Note: the PDK is modified. The flow below ran on IHP SG13G2 with a modified .lib file, in which the cells' delays, pin capacitances and power were randomly rescaled. The results are therefore not those of the original IHP SG13G2. The other PDK files (.lef, .gds, wire RC) are unchanged.

File: config.mk
export PLATFORM = ihp-sg13g2
export DESIGN_NAME = hpu_cmd_arbiter
export DESIGN_NICKNAME = d
export VERILOG_FILES = /design/src/rtl/hpu_cmd_arbiter.sv
export SDC_FILE = /design/constraint.sdc
export NUM_CORES = 1
export LEC_CHECK = 0
export BUFFER_PORTS_ARGS = -buffer_cell sg13g2_buf_2
export CORE_UTILIZATION = 40
export DETAILED_ROUTE_END_ITERATION = 8
export LIB_FILES = /design/modified/sg13g2_stdcell_typ_1p20V_25C.lib
export PLACE_DENSITY = 0.77
export SLEW_MARGIN = 15
export SYNTH_ARGS = -nofsm -noshare
export SYNTH_HDL_FRONTEND = slang
export SYNTH_SLANG_ARGS = --single-unit
File: constraint.sdc
create_clock -name clk_i -period 2.9 [get_ports clk_i]
set_input_delay 0.145 -clock clk_i [delete_from_list [all_inputs] [get_ports clk_i]]
set_output_delay 0.145 -clock clk_i [all_outputs]
set_load 0.02 [all_outputs]
File: src/rtl/hpu_cmd_arbiter.sv
// Per-cluster HPU command front-end: round-robin request arbitration, per-core slot
// allocation with cmd_id stamping, type-based routing and completion return to cores.
package hpu_cmd_pkg;
    localparam int unsigned HPU_NUM_CLUSTERS       = 4;
    localparam int unsigned HPU_NUM_CORES          = 8;
    localparam int unsigned HPU_NUM_HPU_CMDS       = 4;
    localparam int unsigned HPU_NUM_CMD_INTERFACES = 3;

    typedef logic [1:0] pspin_cmd_intf_id_t;

    typedef enum logic [1:0] {
        CMD_HOST_DIRECT = 2'd0,
        CMD_NIC_SEND    = 2'd1,
        CMD_HOST_MEMCPY = 2'd2,
        CMD_ILLEGAL     = 2'd3
    } pspin_cmd_type_t;

    typedef struct packed {
        logic [$clog2(HPU_NUM_CLUSTERS)-1:0] cluster_id;
        logic [$clog2(HPU_NUM_CORES)-1:0]    core_id;
        logic [$clog2(HPU_NUM_HPU_CMDS)-1:0] local_cmd_id;
    } pspin_cmd_id_t;

    typedef struct packed {
        pspin_cmd_id_t      cmd_id;
        logic               generate_event;
        pspin_cmd_type_t    cmd_type;
        pspin_cmd_intf_id_t intf_id;
        logic [31:0]        descr;
    } pspin_cmd_t;

    typedef struct packed {
        pspin_cmd_id_t cmd_id;
        logic [31:0]   data;
    } pspin_cmd_resp_t;
endpackage

module hpu_cmd_arbiter
    import hpu_cmd_pkg::*;
#(
    parameter int unsigned NUM_CORES          = HPU_NUM_CORES,
    parameter int unsigned NUM_HPU_CMDS       = HPU_NUM_HPU_CMDS,
    parameter int unsigned NUM_CMD_INTERFACES = HPU_NUM_CMD_INTERFACES
) (
    input  logic                                  clk_i,
    input  logic                                  rst_i,
    input  logic [$clog2(HPU_NUM_CLUSTERS)-1:0]   cluster_id_i,
    input  logic [NUM_CORES-1:0]                  req_valid_i,
    output logic [NUM_CORES-1:0]                  req_ready_o,
    input  pspin_cmd_t [NUM_CORES-1:0]            req_cmd_i,
    output pspin_cmd_id_t                         req_id_o,
    output logic [NUM_CMD_INTERFACES-1:0]         cmd_valid_o,
    input  logic [NUM_CMD_INTERFACES-1:0]         cmd_ready_i,
    output pspin_cmd_t                            cmd_o,
    input  logic [NUM_CMD_INTERFACES-1:0]         resp_valid_i,
    output logic [NUM_CMD_INTERFACES-1:0]         resp_ready_o,
    input  pspin_cmd_resp_t [NUM_CMD_INTERFACES-1:0] resp_i,
    output logic [NUM_CORES-1:0]                  core_resp_valid_o,
    output pspin_cmd_resp_t                       core_resp_o,
    output logic                                  err_o
);
    localparam int unsigned CW = $clog2(NUM_CORES);
    localparam int unsigned IW = $clog2(NUM_CMD_INTERFACES);
    localparam int unsigned SW = $clog2(NUM_HPU_CMDS);

    logic [NUM_CORES-1:0][NUM_HPU_CMDS-1:0] r_busy;
    logic [CW-1:0]                          r_req_ptr;
    logic [IW-1:0]                          r_resp_ptr;
    logic [NUM_CMD_INTERFACES-1:0]          r_cmd_valid;
    pspin_cmd_t                             r_cmd;
    logic [NUM_CORES-1:0]                   r_core_resp_valid;
    pspin_cmd_resp_t                        r_core_resp;
    logic                                   r_err;

    logic                                   w_out_free;
    logic [NUM_CORES-1:0]                   w_elig;
    logic                                   w_gnt_any;
    logic [CW-1:0]                          w_gnt_idx;
    logic [SW-1:0]                          w_slot;
    logic                                   w_legal;
    pspin_cmd_t                             w_cmd_next;
    logic [NUM_CMD_INTERFACES-1:0]          w_intf_onehot;
    logic                                   w_rgnt_any;
    logic [IW-1:0]                          w_rgnt_idx;
    pspin_cmd_resp_t                        w_resp;
    logic                                   w_resp_ok;
    logic [NUM_CORES-1:0][NUM_HPU_CMDS-1:0] w_busy_next;

    always_comb begin
        w_out_free = (r_cmd_valid == '0) || ((r_cmd_valid & cmd_ready_i) != '0);
        for (int unsigned c = 0; c < NUM_CORES; c++) begin
            w_elig[c] = req_valid_i[c] && !(&r_busy[c]) && w_out_free;
        end
    end

    // Request side: rotate from the pointer, pick the first eligible core, then its lowest free slot.
    always_comb begin
        w_gnt_any = 1'b0;
        w_gnt_idx = '0;
        for (int unsigned i = 0; i < NUM_CORES; i++) begin
            if (!w_gnt_any && w_elig[CW'((32'(r_req_ptr) + i) % NUM_CORES)]) begin
                w_gnt_any = 1'b1;
                w_gnt_idx = CW'((32'(r_req_ptr) + i) % NUM_CORES);
            end
        end

        w_slot = '0;
        for (int unsigned s = NUM_HPU_CMDS; s > 0; s--) begin
            if (!r_busy[w_gnt_idx][SW'(s - 1)]) w_slot = SW'(s - 1);
        end

        req_ready_o = '0;
        req_id_o    = '0;
        if (w_gnt_any) begin
            req_ready_o[w_gnt_idx] = 1'b1;
            req_id_o = '{cluster_id: cluster_id_i, core_id: w_gnt_idx, local_cmd_id: w_slot};
        end

        w_cmd_next        = req_cmd_i[w_gnt_idx];
        w_legal           = (w_cmd_next.cmd_type != CMD_ILLEGAL);
        w_cmd_next.cmd_id = req_id_o;
        case (w_cmd_next.cmd_type)
            CMD_HOST_DIRECT: w_cmd_next.intf_id = 2'd0;
            CMD_NIC_SEND:    w_cmd_next.intf_id = 2'd1;
            CMD_HOST_MEMCPY: w_cmd_next.intf_id = 2'd2;
            default:         w_cmd_next.intf_id = 2'd0;
        endcase
        w_intf_onehot = '0;
        w_intf_onehot[w_cmd_next.intf_id] = 1'b1;
    end

    // The core-side output is a one-cycle pulse, so a response can be accepted every cycle.
    always_comb begin
        w_rgnt_any = 1'b0;
        w_rgnt_idx = '0;
        for (int unsigned i = 0; i < NUM_CMD_INTERFACES; i++) begin
            if (!w_rgnt_any && resp_valid_i[IW'((32'(r_resp_ptr) + i) % NUM_CMD_INTERFACES)]) begin
                w_rgnt_any = 1'b1;
                w_rgnt_idx = IW'((32'(r_resp_ptr) + i) % NUM_CMD_INTERFACES);
            end
        end
        resp_ready_o = '0;
        if (w_rgnt_any) resp_ready_o[w_rgnt_idx] = 1'b1;

        w_resp    = resp_i[w_rgnt_idx];
        w_resp_ok = w_rgnt_any && (w_resp.cmd_id.cluster_id == cluster_id_i) &&
                    r_busy[w_resp.cmd_id.core_id][w_resp.cmd_id.local_cmd_id];

        w_busy_next = r_busy;
        if (w_gnt_any && w_legal) w_busy_next[w_gnt_idx][w_slot] = 1'b1;
        if (w_resp_ok) w_busy_next[w_resp.cmd_id.core_id][w_resp.cmd_id.local_cmd_id] = 1'b0;
    end

    always_ff @(posedge clk_i) begin
        if (rst_i) begin
            r_busy            <= '0;
            r_req_ptr         <= '0;
            r_resp_ptr        <= '0;
            r_cmd_valid       <= '0;
            r_cmd             <= '0;
            r_core_resp_valid <= '0;
            r_core_resp       <= '0;
            r_err             <= 1'b0;
        end else begin
            r_busy <= w_busy_next;
            if (w_gnt_any) begin
                r_req_ptr <= (w_gnt_idx == CW'(NUM_CORES - 1)) ? '0 : w_gnt_idx + 1'b1;
            end
            if (w_rgnt_any) begin
                r_resp_ptr <= (w_rgnt_idx == IW'(NUM_CMD_INTERFACES - 1)) ? '0 : w_rgnt_idx + 1'b1;
            end
            if (w_gnt_any && w_legal) begin
                r_cmd       <= w_cmd_next;
                r_cmd_valid <= w_intf_onehot;
            end else if ((r_cmd_valid & cmd_ready_i) != '0) begin
                r_cmd_valid <= '0;
            end
            r_core_resp_valid <= '0;
            if (w_resp_ok) begin
                r_core_resp_valid[w_resp.cmd_id.core_id] <= 1'b1;
                r_core_resp                              <= w_resp;
            end
            if ((w_gnt_any && !w_legal) || (w_rgnt_any && !w_resp_ok)) r_err <= 1'b1;
        end
    end

    assign cmd_valid_o       = r_cmd_valid;
    assign cmd_o             = r_cmd;
    assign core_resp_valid_o = r_core_resp_valid;
    assign core_resp_o       = r_core_resp;
    assign err_o             = r_err;

endmodule
File: ihp-sg13g2_excerpts/config.mk
# Excerpt of ihp-sg13g2/config.mk
# The design's config.mk overrides what is set with ?=.
export DONT_USE_CELLS += \
sg13g2_lgcp_1 \
sg13g2_sighold \
sg13g2_slgcp_1 \
sg13g2_dfrbp_2
export MIN_ROUTING_LAYER    ?= Metal2
export MAX_ROUTING_LAYER    ?= Metal5
File: ihp-sg13g2_excerpts/tech.lef
# Excerpt of ihp-sg13g2/lef/sg13g2_tech.lef
LAYER Metal1
  TYPE ROUTING ;
  DIRECTION HORIZONTAL ;
  PITCH 0.42 ;
  WIDTH 0.16 ;
END Metal1
LAYER Metal2
  TYPE ROUTING ;
  DIRECTION VERTICAL ;
  PITCH 0.48 ;
  WIDTH 0.20 ;
END Metal2
LAYER Metal3
  TYPE ROUTING ;
  DIRECTION HORIZONTAL ;
  PITCH 0.42 ;
  WIDTH 0.20 ;
END Metal3
LAYER Metal4
  TYPE ROUTING ;
  DIRECTION VERTICAL ;
  PITCH 0.48 ;
  WIDTH 0.20 ;
END Metal4
LAYER Metal5
  TYPE ROUTING ;
  DIRECTION HORIZONTAL ;
  PITCH 0.42 ;
  WIDTH 0.20 ;
END Metal5
# Excerpt of ihp-sg13g2/lef/sg13g2_stdcell.lef
SITE CoreSite
  CLASS CORE ;
  SIZE 0.48 BY 3.78 ;
END CoreSite
File: ihp-sg13g2_excerpts/setRC.tcl
# Excerpt of ihp-sg13g2/setRC.tcl
# kohm/um and pF/um, for estimates until the routed wires are extracted.
set_layer_rc -layer Metal2 -resistance 2.53519E-03 -capacitance 1.69121E-04
set_layer_rc -layer Metal3 -resistance 1.54329E-03 -capacitance 1.82832E-04
set_layer_rc -layer Metal4 -resistance 6.31424E-04 -capacitance 1.66454E-04
set_layer_rc -layer Metal5 -resistance 6.84051E-04 -capacitance 8.57431E-05
set_wire_rc -signal -resistance 2.07259E-03 -capacitance 1.73072E-04
set_wire_rc -clock -resistance 2.48603E-03 -capacitance 1.44812E-04
File: ihp-sg13g2_excerpts/modified/cells.lib
/* modified .lib (not the original values) */
/* Excerpt of the modified library that the flow read. Cells: for some kinds of gate, the type with
   the most total area after synthesis. Some cells of the worst setup path after synthesis are
   included. Delay tables are given for some arcs of that path, cut to the rows and columns near its
   slews and loads. Where several tables fit an arc's edges, the slowest sets its delay; tables that
   set no delay on this path are left out. The other tables are samples, cut to their first index
   points. Other cells, attributes and tables are omitted. */
/* /design/modified/sg13g2_stdcell_typ_1p20V_25C.lib (modified) */
library (sg13g2_stdcell_typ_1p20V_25C) {
  delay_model : table_lookup;
  capacitive_load_unit (1,pf);
  leakage_power_unit : "1pW";
  time_unit : "1ns";
  voltage_unit : "1V";
  input_threshold_pct_fall : 50;
  input_threshold_pct_rise : 50;
  nom_voltage : 1.2;
  output_threshold_pct_fall : 50;
  output_threshold_pct_rise : 50;
  slew_lower_threshold_pct_fall : 20;
  slew_lower_threshold_pct_rise : 20;
  slew_upper_threshold_pct_fall : 80;
  slew_upper_threshold_pct_rise : 80;
  power_lut_template (POWER_7x7ds1) {
    variable_1 : input_transition_time;
    variable_2 : total_output_net_capacitance;
  }
  lu_table_template (TIMING_DELAY_7x7ds1) {
    variable_1 : input_net_transition;
    variable_2 : total_output_net_capacitance;
  }
  power_lut_template (passive_POWER_7x1ds1) {
    variable_1 : input_transition_time;
  }
  cell (sg13g2_a221oi_1) {
    area : 14.5152;
    cell_leakage_power : 146.806;
    pin (Y) {
      direction : "output";
      function : "!((A1*A2)+(B1*B2)+C1)";
      timing () {
        related_pin : "B1";
        timing_sense : negative_unate;
        timing_type : combinational;
        when : "(A1 * !A2 * B2 * !C1)";
        cell_rise (TIMING_DELAY_7x7ds1) {
          index_1 ("0.0186, 0.0966");
          index_2 ("0.001, 0.0234");
          values ( \
            "0.125021, 0.388064", \
            "0.159958, 0.426995" \
          );
        }
      }
    }
    pin (A1) {
      direction : "input";
      capacitance : 0.00213592;
    }
    pin (A2) {
      direction : "input";
      capacitance : 0.00216178;
    }
    pin (B1) {
      direction : "input";
      capacitance : 0.00210566;
    }
    pin (B2) {
      direction : "input";
      capacitance : 0.00217482;
    }
    pin (C1) {
      direction : "input";
      capacitance : 0.00205625;
    }
  }
  cell (sg13g2_and2_1) {
    area : 9.072;
    cell_leakage_power : 145.867;
    pin (X) {
      direction : "output";
      function : "(A*B)";
      timing () {
        related_pin : "A";
        timing_sense : positive_unate;
        timing_type : combinational;
        cell_fall (TIMING_DELAY_7x7ds1) {
          index_1 ("0.0186, 0.0966");
          index_2 ("0.001, 0.0234");
          values ( \
            "0.043413, 0.0864695", \
            "0.0692519, 0.113382" \
          );
        }
      }
    }
    pin (A) {
      direction : "input";
      capacitance : 0.00251713;
    }
    pin (B) {
      direction : "input";
      capacitance : 0.00251076;
    }
  }
  cell (sg13g2_buf_1) {
    area : 7.2576;
    cell_leakage_power : 69.4997;
    pin (X) {
      direction : "output";
      function : "A";
    }
    pin (A) {
      direction : "input";
      capacitance : 0.00226339;
    }
  }
  cell (sg13g2_buf_8) {
    area : 23.5872;
    pin (X) {
      direction : "output";
      function : "A";
      timing () {
        related_pin : "A";
        timing_sense : positive_unate;
        timing_type : combinational;
        cell_rise (TIMING_DELAY_7x7ds1) {
          index_1 ("0.0186, 0.0966");
          index_2 ("0.001, 0.1872, 0.312");
          values ( \
            "0.0676032, 0.15574, 0.208819", \
            "0.113351, 0.202911, 0.25581" \
          );
        }
      }
    }
    pin (A) {
      direction : "input";
      capacitance : 0.00856578;
    }
  }
  cell (sg13g2_dfrbpq_1) {
    area : 48.9888;
    cell_leakage_power : 280.784;
    pin (Q) {
      direction : "output";
      function : "IQ";
      timing () {
        related_pin : "CLK";
        timing_sense : non_unate;
        timing_type : rising_edge;
        cell_fall (TIMING_DELAY_7x7ds1) {
          index_1 ("0.0186, 0.0966");
          index_2 ("0.0234, 0.039");
          values ( \
            "0.175659, 0.204734", \
            "0.207357, 0.236547" \
          );
        }
      }
    }
    pin (CLK) {
      direction : "input";
      capacitance : 0.00232653;
      internal_power () {
        rise_power (passive_POWER_7x1ds1) {
          index_1 ("0.0186, 0.0966");
          values ( \
            "0.00994212, 0.00959445" \
          );
        }
      }
    }
    pin (D) {
      direction : "input";
      capacitance : 0.00119248;
    }
    pin (RESET_B) {
      direction : "input";
      capacitance : 0.00427279;
    }
    ff (IQ,IQN) {
      clear : "RESET_B'";
      clocked_on : "CLK";
      next_state : "D";
    }
  }
  cell (sg13g2_inv_1) {
    area : 5.4432;
    cell_leakage_power : 52.2927;
    pin (Y) {
      direction : "output";
      function : "!(A)";
    }
    pin (A) {
      direction : "input";
      capacitance : 0.00215059;
    }
  }
  cell (sg13g2_inv_4) {
    area : 10.8864;
    pin (Y) {
      direction : "output";
      function : "!(A)";
      timing () {
        related_pin : "A";
        timing_sense : negative_unate;
        timing_type : combinational;
        cell_fall (TIMING_DELAY_7x7ds1) {
          index_1 ("0.0186, 0.0966, 0.174");
          index_2 ("0.001, 0.0936");
          values ( \
            "0.0136623, 0.060576", \
            "0.0268635, 0.0988487", \
            "0.0335445, 0.127367" \
          );
        }
      }
    }
    pin (A) {
      direction : "input";
      capacitance : 0.00841583;
    }
  }
  cell (sg13g2_mux4_1) {
    area : 38.1024;
    cell_leakage_power : 269.685;
    pin (X) {
      direction : "output";
      function : "(A0*(!S0*!S1))+(A1*(S0*!S1))+(A2*(!S0*S1))+(A3*(S0*S1))";
      timing () {
        related_pin : "A1";
        timing_sense : positive_unate;
        timing_type : combinational;
        cell_fall (TIMING_DELAY_7x7ds1) {
          index_1 ("0.0186, 0.0966");
          index_2 ("0.001, 0.0234, 0.039");
          values ( \
            "0.213555, 0.318545, 0.370259", \
            "0.253884, 0.358962, 0.411237" \
          );
        }
      }
      internal_power () {
        related_pin : "S1";
        rise_power (POWER_7x7ds1) {
          index_1 ("0.0186, 0.0966");
          index_2 ("0.001, 0.0234, 0.039");
          values ( \
            "0.00966741, 0.0100564, 0.0101158", \
            "0.0100488, 0.01052, 0.0105509" \
          );
        }
      }
    }
    pin (A0) {
      direction : "input";
      capacitance : 0.00239286;
    }
    pin (A1) {
      direction : "input";
      capacitance : 0.00237338;
    }
    pin (A2) {
      direction : "input";
      capacitance : 0.0023917;
    }
    pin (A3) {
      direction : "input";
      capacitance : 0.00244482;
    }
    pin (S0) {
      direction : "input";
      capacitance : 0.00709395;
    }
    pin (S1) {
      direction : "input";
      capacitance : 0.00431552;
    }
  }
  cell (sg13g2_nand2_1) {
    area : 7.2576;
    cell_leakage_power : 60.9342;
    pin (Y) {
      direction : "output";
      function : "!(A*B)";
      timing () {
        related_pin : "B";
        timing_sense : negative_unate;
        timing_type : combinational;
        cell_fall (TIMING_DELAY_7x7ds1) {
          index_1 ("0.0966, 0.174, 0.3294");
          index_2 ("0.001, 0.0234");
          values ( \
            "0.0614852, 0.170012", \
            "0.0761903, 0.20225", \
            "0.0951031, 0.255014" \
          );
        }
      }
    }
    pin (A) {
      direction : "input";
      capacitance : 0.00279935;
    }
    pin (B) {
      direction : "input";
      capacitance : 0.00288878;
    }
  }
  cell (sg13g2_nor2_1) {
    area : 7.2576;
    cell_leakage_power : 87.8989;
    pin (Y) {
      direction : "output";
      function : "!(A+B)";
      internal_power () {
        related_pin : "B";
        rise_power (POWER_7x7ds1) {
          index_1 ("0.0186, 0.0966");
          index_2 ("0.001, 0.0234");
          values ( \
            "0.00246908, 0.0029309", \
            "0.00237688, 0.00265092" \
          );
        }
      }
    }
    pin (A) {
      direction : "input";
      capacitance : 0.00246295;
    }
    pin (B) {
      direction : "input";
      capacitance : 0.00236444;
    }
  }
  cell (sg13g2_nor4_1) {
    area : 10.8864;
    pin (Y) {
      direction : "output";
      function : "!(A+B+C+D)";
      timing () {
        related_pin : "C";
        timing_sense : negative_unate;
        timing_type : combinational;
        cell_rise (TIMING_DELAY_7x7ds1) {
          index_1 ("0.0186, 0.0966");
          index_2 ("0.0234, 0.039");
          values ( \
            "0.488494, 0.734132", \
            "0.523119, 0.769608" \
          );
        }
      }
    }
    pin (A) {
      direction : "input";
      capacitance : 0.00241927;
    }
    pin (B) {
      direction : "input";
      capacitance : 0.00243243;
    }
    pin (C) {
      direction : "input";
      capacitance : 0.00240759;
    }
    pin (D) {
      direction : "input";
      capacitance : 0.0022944;
    }
  }
  cell (sg13g2_o21ai_1) {
    area : 9.072;
    cell_leakage_power : 81.0496;
    pin (Y) {
      direction : "output";
      function : "!((A1+A2)*B1)";
      timing () {
        related_pin : "A1";
        timing_sense : negative_unate;
        timing_type : combinational;
        cell_rise (TIMING_DELAY_7x7ds1) {
          index_1 ("0.0186, 0.0966, 0.174");
          index_2 ("0.001, 0.0234, 0.039");
          values ( \
            "0.0681783, 0.2281, 0.337604", \
            "0.0972553, 0.261153, 0.370945", \
            "0.116162, 0.28944, 0.399635" \
          );
        }
      }
    }
    pin (A1) {
      direction : "input";
      capacitance : 0.00246123;
    }
    pin (A2) {
      direction : "input";
      capacitance : 0.00243864;
    }
    pin (B1) {
      direction : "input";
      capacitance : 0.00234303;
    }
  }
  cell (sg13g2_or2_1) {
    area : 9.072;
    pin (X) {
      direction : "output";
      function : "(A+B)";
      timing () {
        related_pin : "B";
        timing_sense : positive_unate;
        timing_type : combinational;
        cell_fall (TIMING_DELAY_7x7ds1) {
          index_1 ("0.0966, 0.174, 0.3294");
          index_2 ("0.001, 0.0234");
          values ( \
            "0.15573, 0.24238", \
            "0.185651, 0.274301", \
            "0.2293, 0.321935" \
          );
        }
      }
    }
    pin (A) {
      direction : "input";
      capacitance : 0.0025675;
    }
    pin (B) {
      direction : "input";
      capacitance : 0.002389;
    }
  }
  cell (sg13g2_or4_1) {
    area : 14.5152;
    cell_leakage_power : 75.7065;
    pin (X) {
      direction : "output";
      function : "(A+B+C+D)";
    }
    pin (A) {
      direction : "input";
      capacitance : 0.00269136;
    }
    pin (B) {
      direction : "input";
      capacitance : 0.00259704;
    }
    pin (C) {
      direction : "input";
      capacitance : 0.00256297;
    }
    pin (D) {
      direction : "input";
      capacitance : 0.00247758;
    }
  }
  cell (sg13g2_tiehi) {
    area : 7.2576;
    cell_leakage_power : 34.259;
    pin (L_HI) {
      direction : "output";
      function : "1";
    }
  }
  cell (sg13g2_xnor2_1) {
    area : 14.5152;
    cell_leakage_power : 107.122;
    pin (Y) {
      direction : "output";
      function : "!(A^B)";
      timing () {
        related_pin : "A";
        timing_sense : non_unate;
        timing_type : combinational;
        cell_rise (TIMING_DELAY_7x7ds1) {
          index_1 ("0.0186, 0.0966");
          index_2 ("0.001, 0.0234");
          values ( \
            "0.042429, 0.145404", \
            "0.0639115, 0.170495" \
          );
        }
      }
    }
    pin (A) {
      direction : "input";
      capacitance : 0.00444121;
    }
    pin (B) {
      direction : "input";
      capacitance : 0.00401976;
    }
  }
}
(results with the modified .lib)
Cells and area after synthesis, for the excerpt's cell types.
Cells by type: dfrbpq_1 (count 132, total area 6466.5 µm²); mux4_1 (count 85, total area 3238.7 µm²); nor2_1 (count 203, total area 1473.3 µm²); a221oi_1 (count 49, total area 711.2 µm²); nand2_1 (count 87, total area 631.4 µm²); o21ai_1 (count 69, total area 626.0 µm²); buf_1 (count 66, total area 479.0 µm²); or4_1 (count 33, total area 479.0 µm²); and2_1 (count 36, total area 326.6 µm²); inv_1 (count 53, total area 288.5 µm²); buf_8 (count 8, total area 188.7 µm²); or2_1 (count 16, total area 145.2 µm²); nor4_1 (count 13, total area 141.5 µm²); xnor2_1 (count 4, total area 58.1 µm²); inv_4 (count 2, total area 21.8 µm²); tiehi (count 1, total area 7.3 µm²); other types (25) (count 381, total area 4560.5 µm²); all cells (count 1238, total area 19843.2 µm²).

Worst setup path after synthesis, arc by arc. No wires, ideal clock.

Path kind: register to register. Launch clock arrival: 0.0000 ns.

Arcs: dfrbpq_1 (pins CLK->Q, edges rise->fall, slew at the input 0.0000 ns, fanout 4, load capacitance 0.0277 pF, cell delay 0.1761 ns, output arrival 0.1761 ns); or3_1 (pins A->X, edges fall->fall, slew at the input 0.0768 ns, fanout 1, load capacitance 0.0036 pF, cell delay 0.2134 ns, output arrival 0.3895 ns); buf_4 (pins A->X, edges fall->fall, slew at the input 0.0479 ns, fanout 6, load capacitance 0.0137 pF, cell delay 0.1033 ns, output arrival 0.4928 ns); and3_2 (pins C->X, edges fall->fall, slew at the input 0.0322 ns, fanout 1, load capacitance 0.0084 pF, cell delay 0.0770 ns, output arrival 0.5698 ns); buf_8 (pins A->X, edges fall->fall, slew at the input 0.0240 ns, fanout 6, load capacitance 0.0233 pF, cell delay 0.0889 ns, output arrival 0.6587 ns); buf_8 (pins A->X, edges fall->fall, slew at the input 0.0296 ns, fanout 10, load capacitance 0.0287 pF, cell delay 0.0945 ns, output arrival 0.7531 ns); or2_1 (pins A->X, edges fall->fall, slew at the input 0.0322 ns, fanout 3, load capacitance 0.0070 pF, cell delay 0.1522 ns, output arrival 0.9053 ns); mux4_1 (pins A1->X, edges fall->fall, slew at the input 0.0525 ns, fanout 3, load capacitance 0.0067 pF, cell delay 0.2580 ns, output arrival 1.1633 ns); and2_1 (pins A->X, edges fall->fall, slew at the input 0.0677 ns, fanout 2, load capacitance 0.0042 pF, cell delay 0.0659 ns, output arrival 1.2292 ns); a221oi_1 (pins B1->Y, edges fall->rise, slew at the input 0.0207 ns, fanout 1, load capacitance 0.0030 pF, cell delay 0.1495 ns, output arrival 1.3787 ns); nand2_1 (pins B->Y, edges rise->fall, slew at the input 0.1438 ns, fanout 2, load capacitance 0.0074 pF, cell delay 0.1047 ns, output arrival 1.4834 ns); nand2_2 (pins A->Y, edges fall->rise, slew at the input 0.0696 ns, fanout 1, load capacitance 0.0087 pF, cell delay 0.0478 ns, output arrival 1.5312 ns); buf_8 (pins A->X, edges rise->rise, slew at the input 0.0421 ns, fanout 6, load capacitance 0.0278 pF, cell delay 0.0941 ns, output arrival 1.6253 ns); inv_4 (pins A->Y, edges rise->fall, slew at the input 0.0343 ns, fanout 1, load capacitance 0.0168 pF, cell delay 0.0252 ns, output arrival 1.6505 ns); buf_16 (pins A->X, edges fall->fall, slew at the input 0.0182 ns, fanout 10, load capacitance 0.0596 pF, cell delay 0.0888 ns, output arrival 1.7392 ns); buf_8 (pins A->X, edges fall->fall, slew at the input 0.0327 ns, fanout 10, load capacitance 0.0413 pF, cell delay 0.1016 ns, output arrival 1.8409 ns); nor4_1 (pins C->Y, edges fall->rise, slew at the input 0.0379 ns, fanout 3, load capacitance 0.0258 pF, cell delay 0.5357 ns, output arrival 2.3766 ns); nand2_1 (pins A->Y, edges rise->fall, slew at the input 0.6450 ns, fanout 2, load capacitance 0.0047 pF, cell delay 0.1509 ns, output arrival 2.5275 ns); or2_1 (pins B->X, edges fall->fall, slew at the input 0.1283 ns, fanout 1, load capacitance 0.0021 pF, cell delay 0.1723 ns, output arrival 2.6998 ns); a221oi_1 (pins B1->Y, edges fall->rise, slew at the input 0.0372 ns, fanout 1, load capacitance 0.0012 pF, cell delay 0.1355 ns, output arrival 2.8353 ns).

Arrival time: 2.8353 ns. Required time: 2.7775 ns. Setup slack: -0.0578 ns.

(results with the modified .lib)
==> metrics <==
Achievable Freq ~270 MHz; wire per inst about 33 um; HP Class in -> reg; Crit path max-delay family simple AND/OR/NAND/NOR gates; Initial DRC Count roughly 1100; vias 13800; Metal3 Track Usage GR about a quarter; clock buffer depth 3; Metal4 Use GR less than 1%; via/cell ratio slightly above 6; Crit Path Category reg -> out; DRC errors left 0; # IOs 600; worst slack at placement -0.528 ns; TritonCTS clock tree built; Reg clk slew, reported paths around 0.030 ns; number of tap instances 0; final slew viol count 0; nets@finish around 2700; gr usage total between 10 and 15%; Yosys reg bits approximately 130; Mapped Area between 15000 and 20000 um2; Worst-Skew Late Latency ~0.47 ns; CP cell instances nand4_1 > buf_8 > buf_1 > nand3_1 > nand4_1 > a21o_1 > a21o_1 > or4_1 > nand2_2 > buf_1 > nand2_2 > inv_4 > buf_16 > buf_16 > mux2_1 > nor4_2 > or2_1 > nor3_2 > nor2_2 > buf_8; Final Hold Slack 0.0440 ns; synth warn 1; # clock sinks between 100 and 150; Crit. End Element output port; DIE AREA between 60000 and 70000 um2; drt first pass iters 6; Slowest cell on crit path or4_1; Buffers & Inverters on Critical Path 7; Metal2 Use GR between 30% and 40%; Synth Area per Inst about 16 um2; Slew @ Worst Pin between 0.4 and 0.5 ns; initial antenna violation count 0; Fin. Hold Viols 0; failing checks max-fanout violations, negative setup slack; grt ovf 0; Area Overhead vs Synth 52.8%; post-synthesis sequential area ratio approximately a third; initial core utilization 40.7%; Syn Inst Count approximately 1200; worst rel slew slack 82.5%; Netlist cell types 41; Site Rows between 50 and 60; period utilization 128%; commonest cells in the netlist nor2_1, dfrbpq_1, nand2_1; DRT antenna net count 0; RSZ-0062 raised after global routing true; cts bufs inserted a little under 50; routability cong. ~0.63; top-count cell post-synth nor2_1; Die Wd between 200 and 300 um; crit path time final roughly 3.7 ns; gr busiest metal Metal2; share of cells above drive strength 1 a little over a third; crit path launch type flip-flop; fill count between 2000 and 2500; Synth Flop Type dfrbpq_1; ant diodes 0; Post-DP HPWL around 61000 um; largest net degree at the start of global routing 17; share of the synthesized area in the top cell type ~33%; first-pass GRT wire length between 100000 and 150000 um; post-synth top area cell dfrbpq_1; Core Footprint a little under 50000 um2; status finished with violations; CTS H-tree depth 5; WL final between 70000 and 80000 um; Port Buffer Count about 530; Req. time, crit path 2.76 ns; min setup slack post-route -0.808 ns; Final setup viols between 100 and 150; vias in the first global route approximately 14000; max-fanout violation count 1; crit-path max cell delay approximately 0.32 ns; main area contributors after synthesis dfrbpq_1, mux4_1, nor2_1; crit path DAT around 3.6 ns; die height around 260 um; Root Buffer buf_8; Max Fanout on Critical Path 5; Max Clock Skew between 0.015 and 0.02 ns; Max Cap Viol 0
metal layers:
layer	wire length (um)	share of wire [%]
Metal2	34000	46
Metal5	358	0.48
Metal3	35300	48
Metal4	4720	6.3
cell type report:
| class | count | area [um2] | area share [%] |
|---|---|---|---|
| clock buffer | 53 | 1540 | 5.08 |
| clock inverter | 1 | 5.44 | 0.0180 |
| inverter | 56 | 325 | 1.07 |
| multi-input combinational | 915 | 11900 | 39.3 |
| sequential | 132 | 6470 | 21.3 |
| tie | 132 | 958 | 3.16 |
| timing repair buffer | 938 | 9120 | 30.1 |
placed cells by master, fill, tap and decap left out, types with 35 or more instances in the layout:
master,count
inv_1,54
mux4_1,85
buf_2,581
buf_1,272
nor2_1,185
buf_8,75
mux2_1,64
and2_1,35
o21ai_1,69
a221oi_1,49
a21oi_1,64
dfrbpq_1,129
nand2_1,78
tiehi,132
sequential cells by signal, indices dropped and copies added (netlist names):
name	count
cmd_o	44
core_resp_o	39
r_busy	32
core_resp_valid_o	8
cmd_valid_o	3
r_req_ptr	3
r_resp_ptr	2
err_o	1
worst paths after layout:
path                            startpoint  depth (start not counted)         endpoint  slack, ns
worst max-delay path             r_busy[2]                         20      req_id_o[0]      -0.81
worst min-delay path            resp_i[26]                          4  core_resp_o[26]       0.04
worst max register to register   r_busy[2]                         23         cmd_o[6]      -0.79
worst min register to register   cmd_o[33]                          2        cmd_o[33]       0.26
metrics by stage:
step	setup TNS, ns	instances	cell area (um2)	util, %
final	-55.03	2227	30300	62.2
after global routing	-76.76	2227	30300	62.2
after CTS	-33.57	2207	29800	61.1
after detailed placement	-32.61	2084	27100	55.6
after global placement	-13.85	2081	27000	55.5
after floorplan	0	1369	20800	-
cell families (layout without fill, tap and decap cells):
kind of cell	Yosys count	after routing	synth area share (%)
simple gates	535	535	23.8
compound gates	225	225	12.1
buf+inv	190	1048	8.83
mux	151	151	22.4
flops	132	132	32.6
xor+xnor	4	4	0.293
other cells	1	132	0.0366
worst min-delay path: stages:
cell,delay [ns]
buf_2,0.07
nor2_1,0.07
or4_1,0.11
a21oi_1,0.07
repair_timing:
action | 4_1_cts | 5_1_grt
gates resized for setup | 84 | 65
endpoints found under the hold margin | 6 | 4
gates cloned | 0 | 0
pin swaps | 29 | 37
hold buffers | 7 | 6
setup endpoints to repair | 138 | 142
setup buffers | 64 | 24
Power is not shown: default switching activity piles up to over one toggle a cycle in this logic, so the estimate is an artifact.
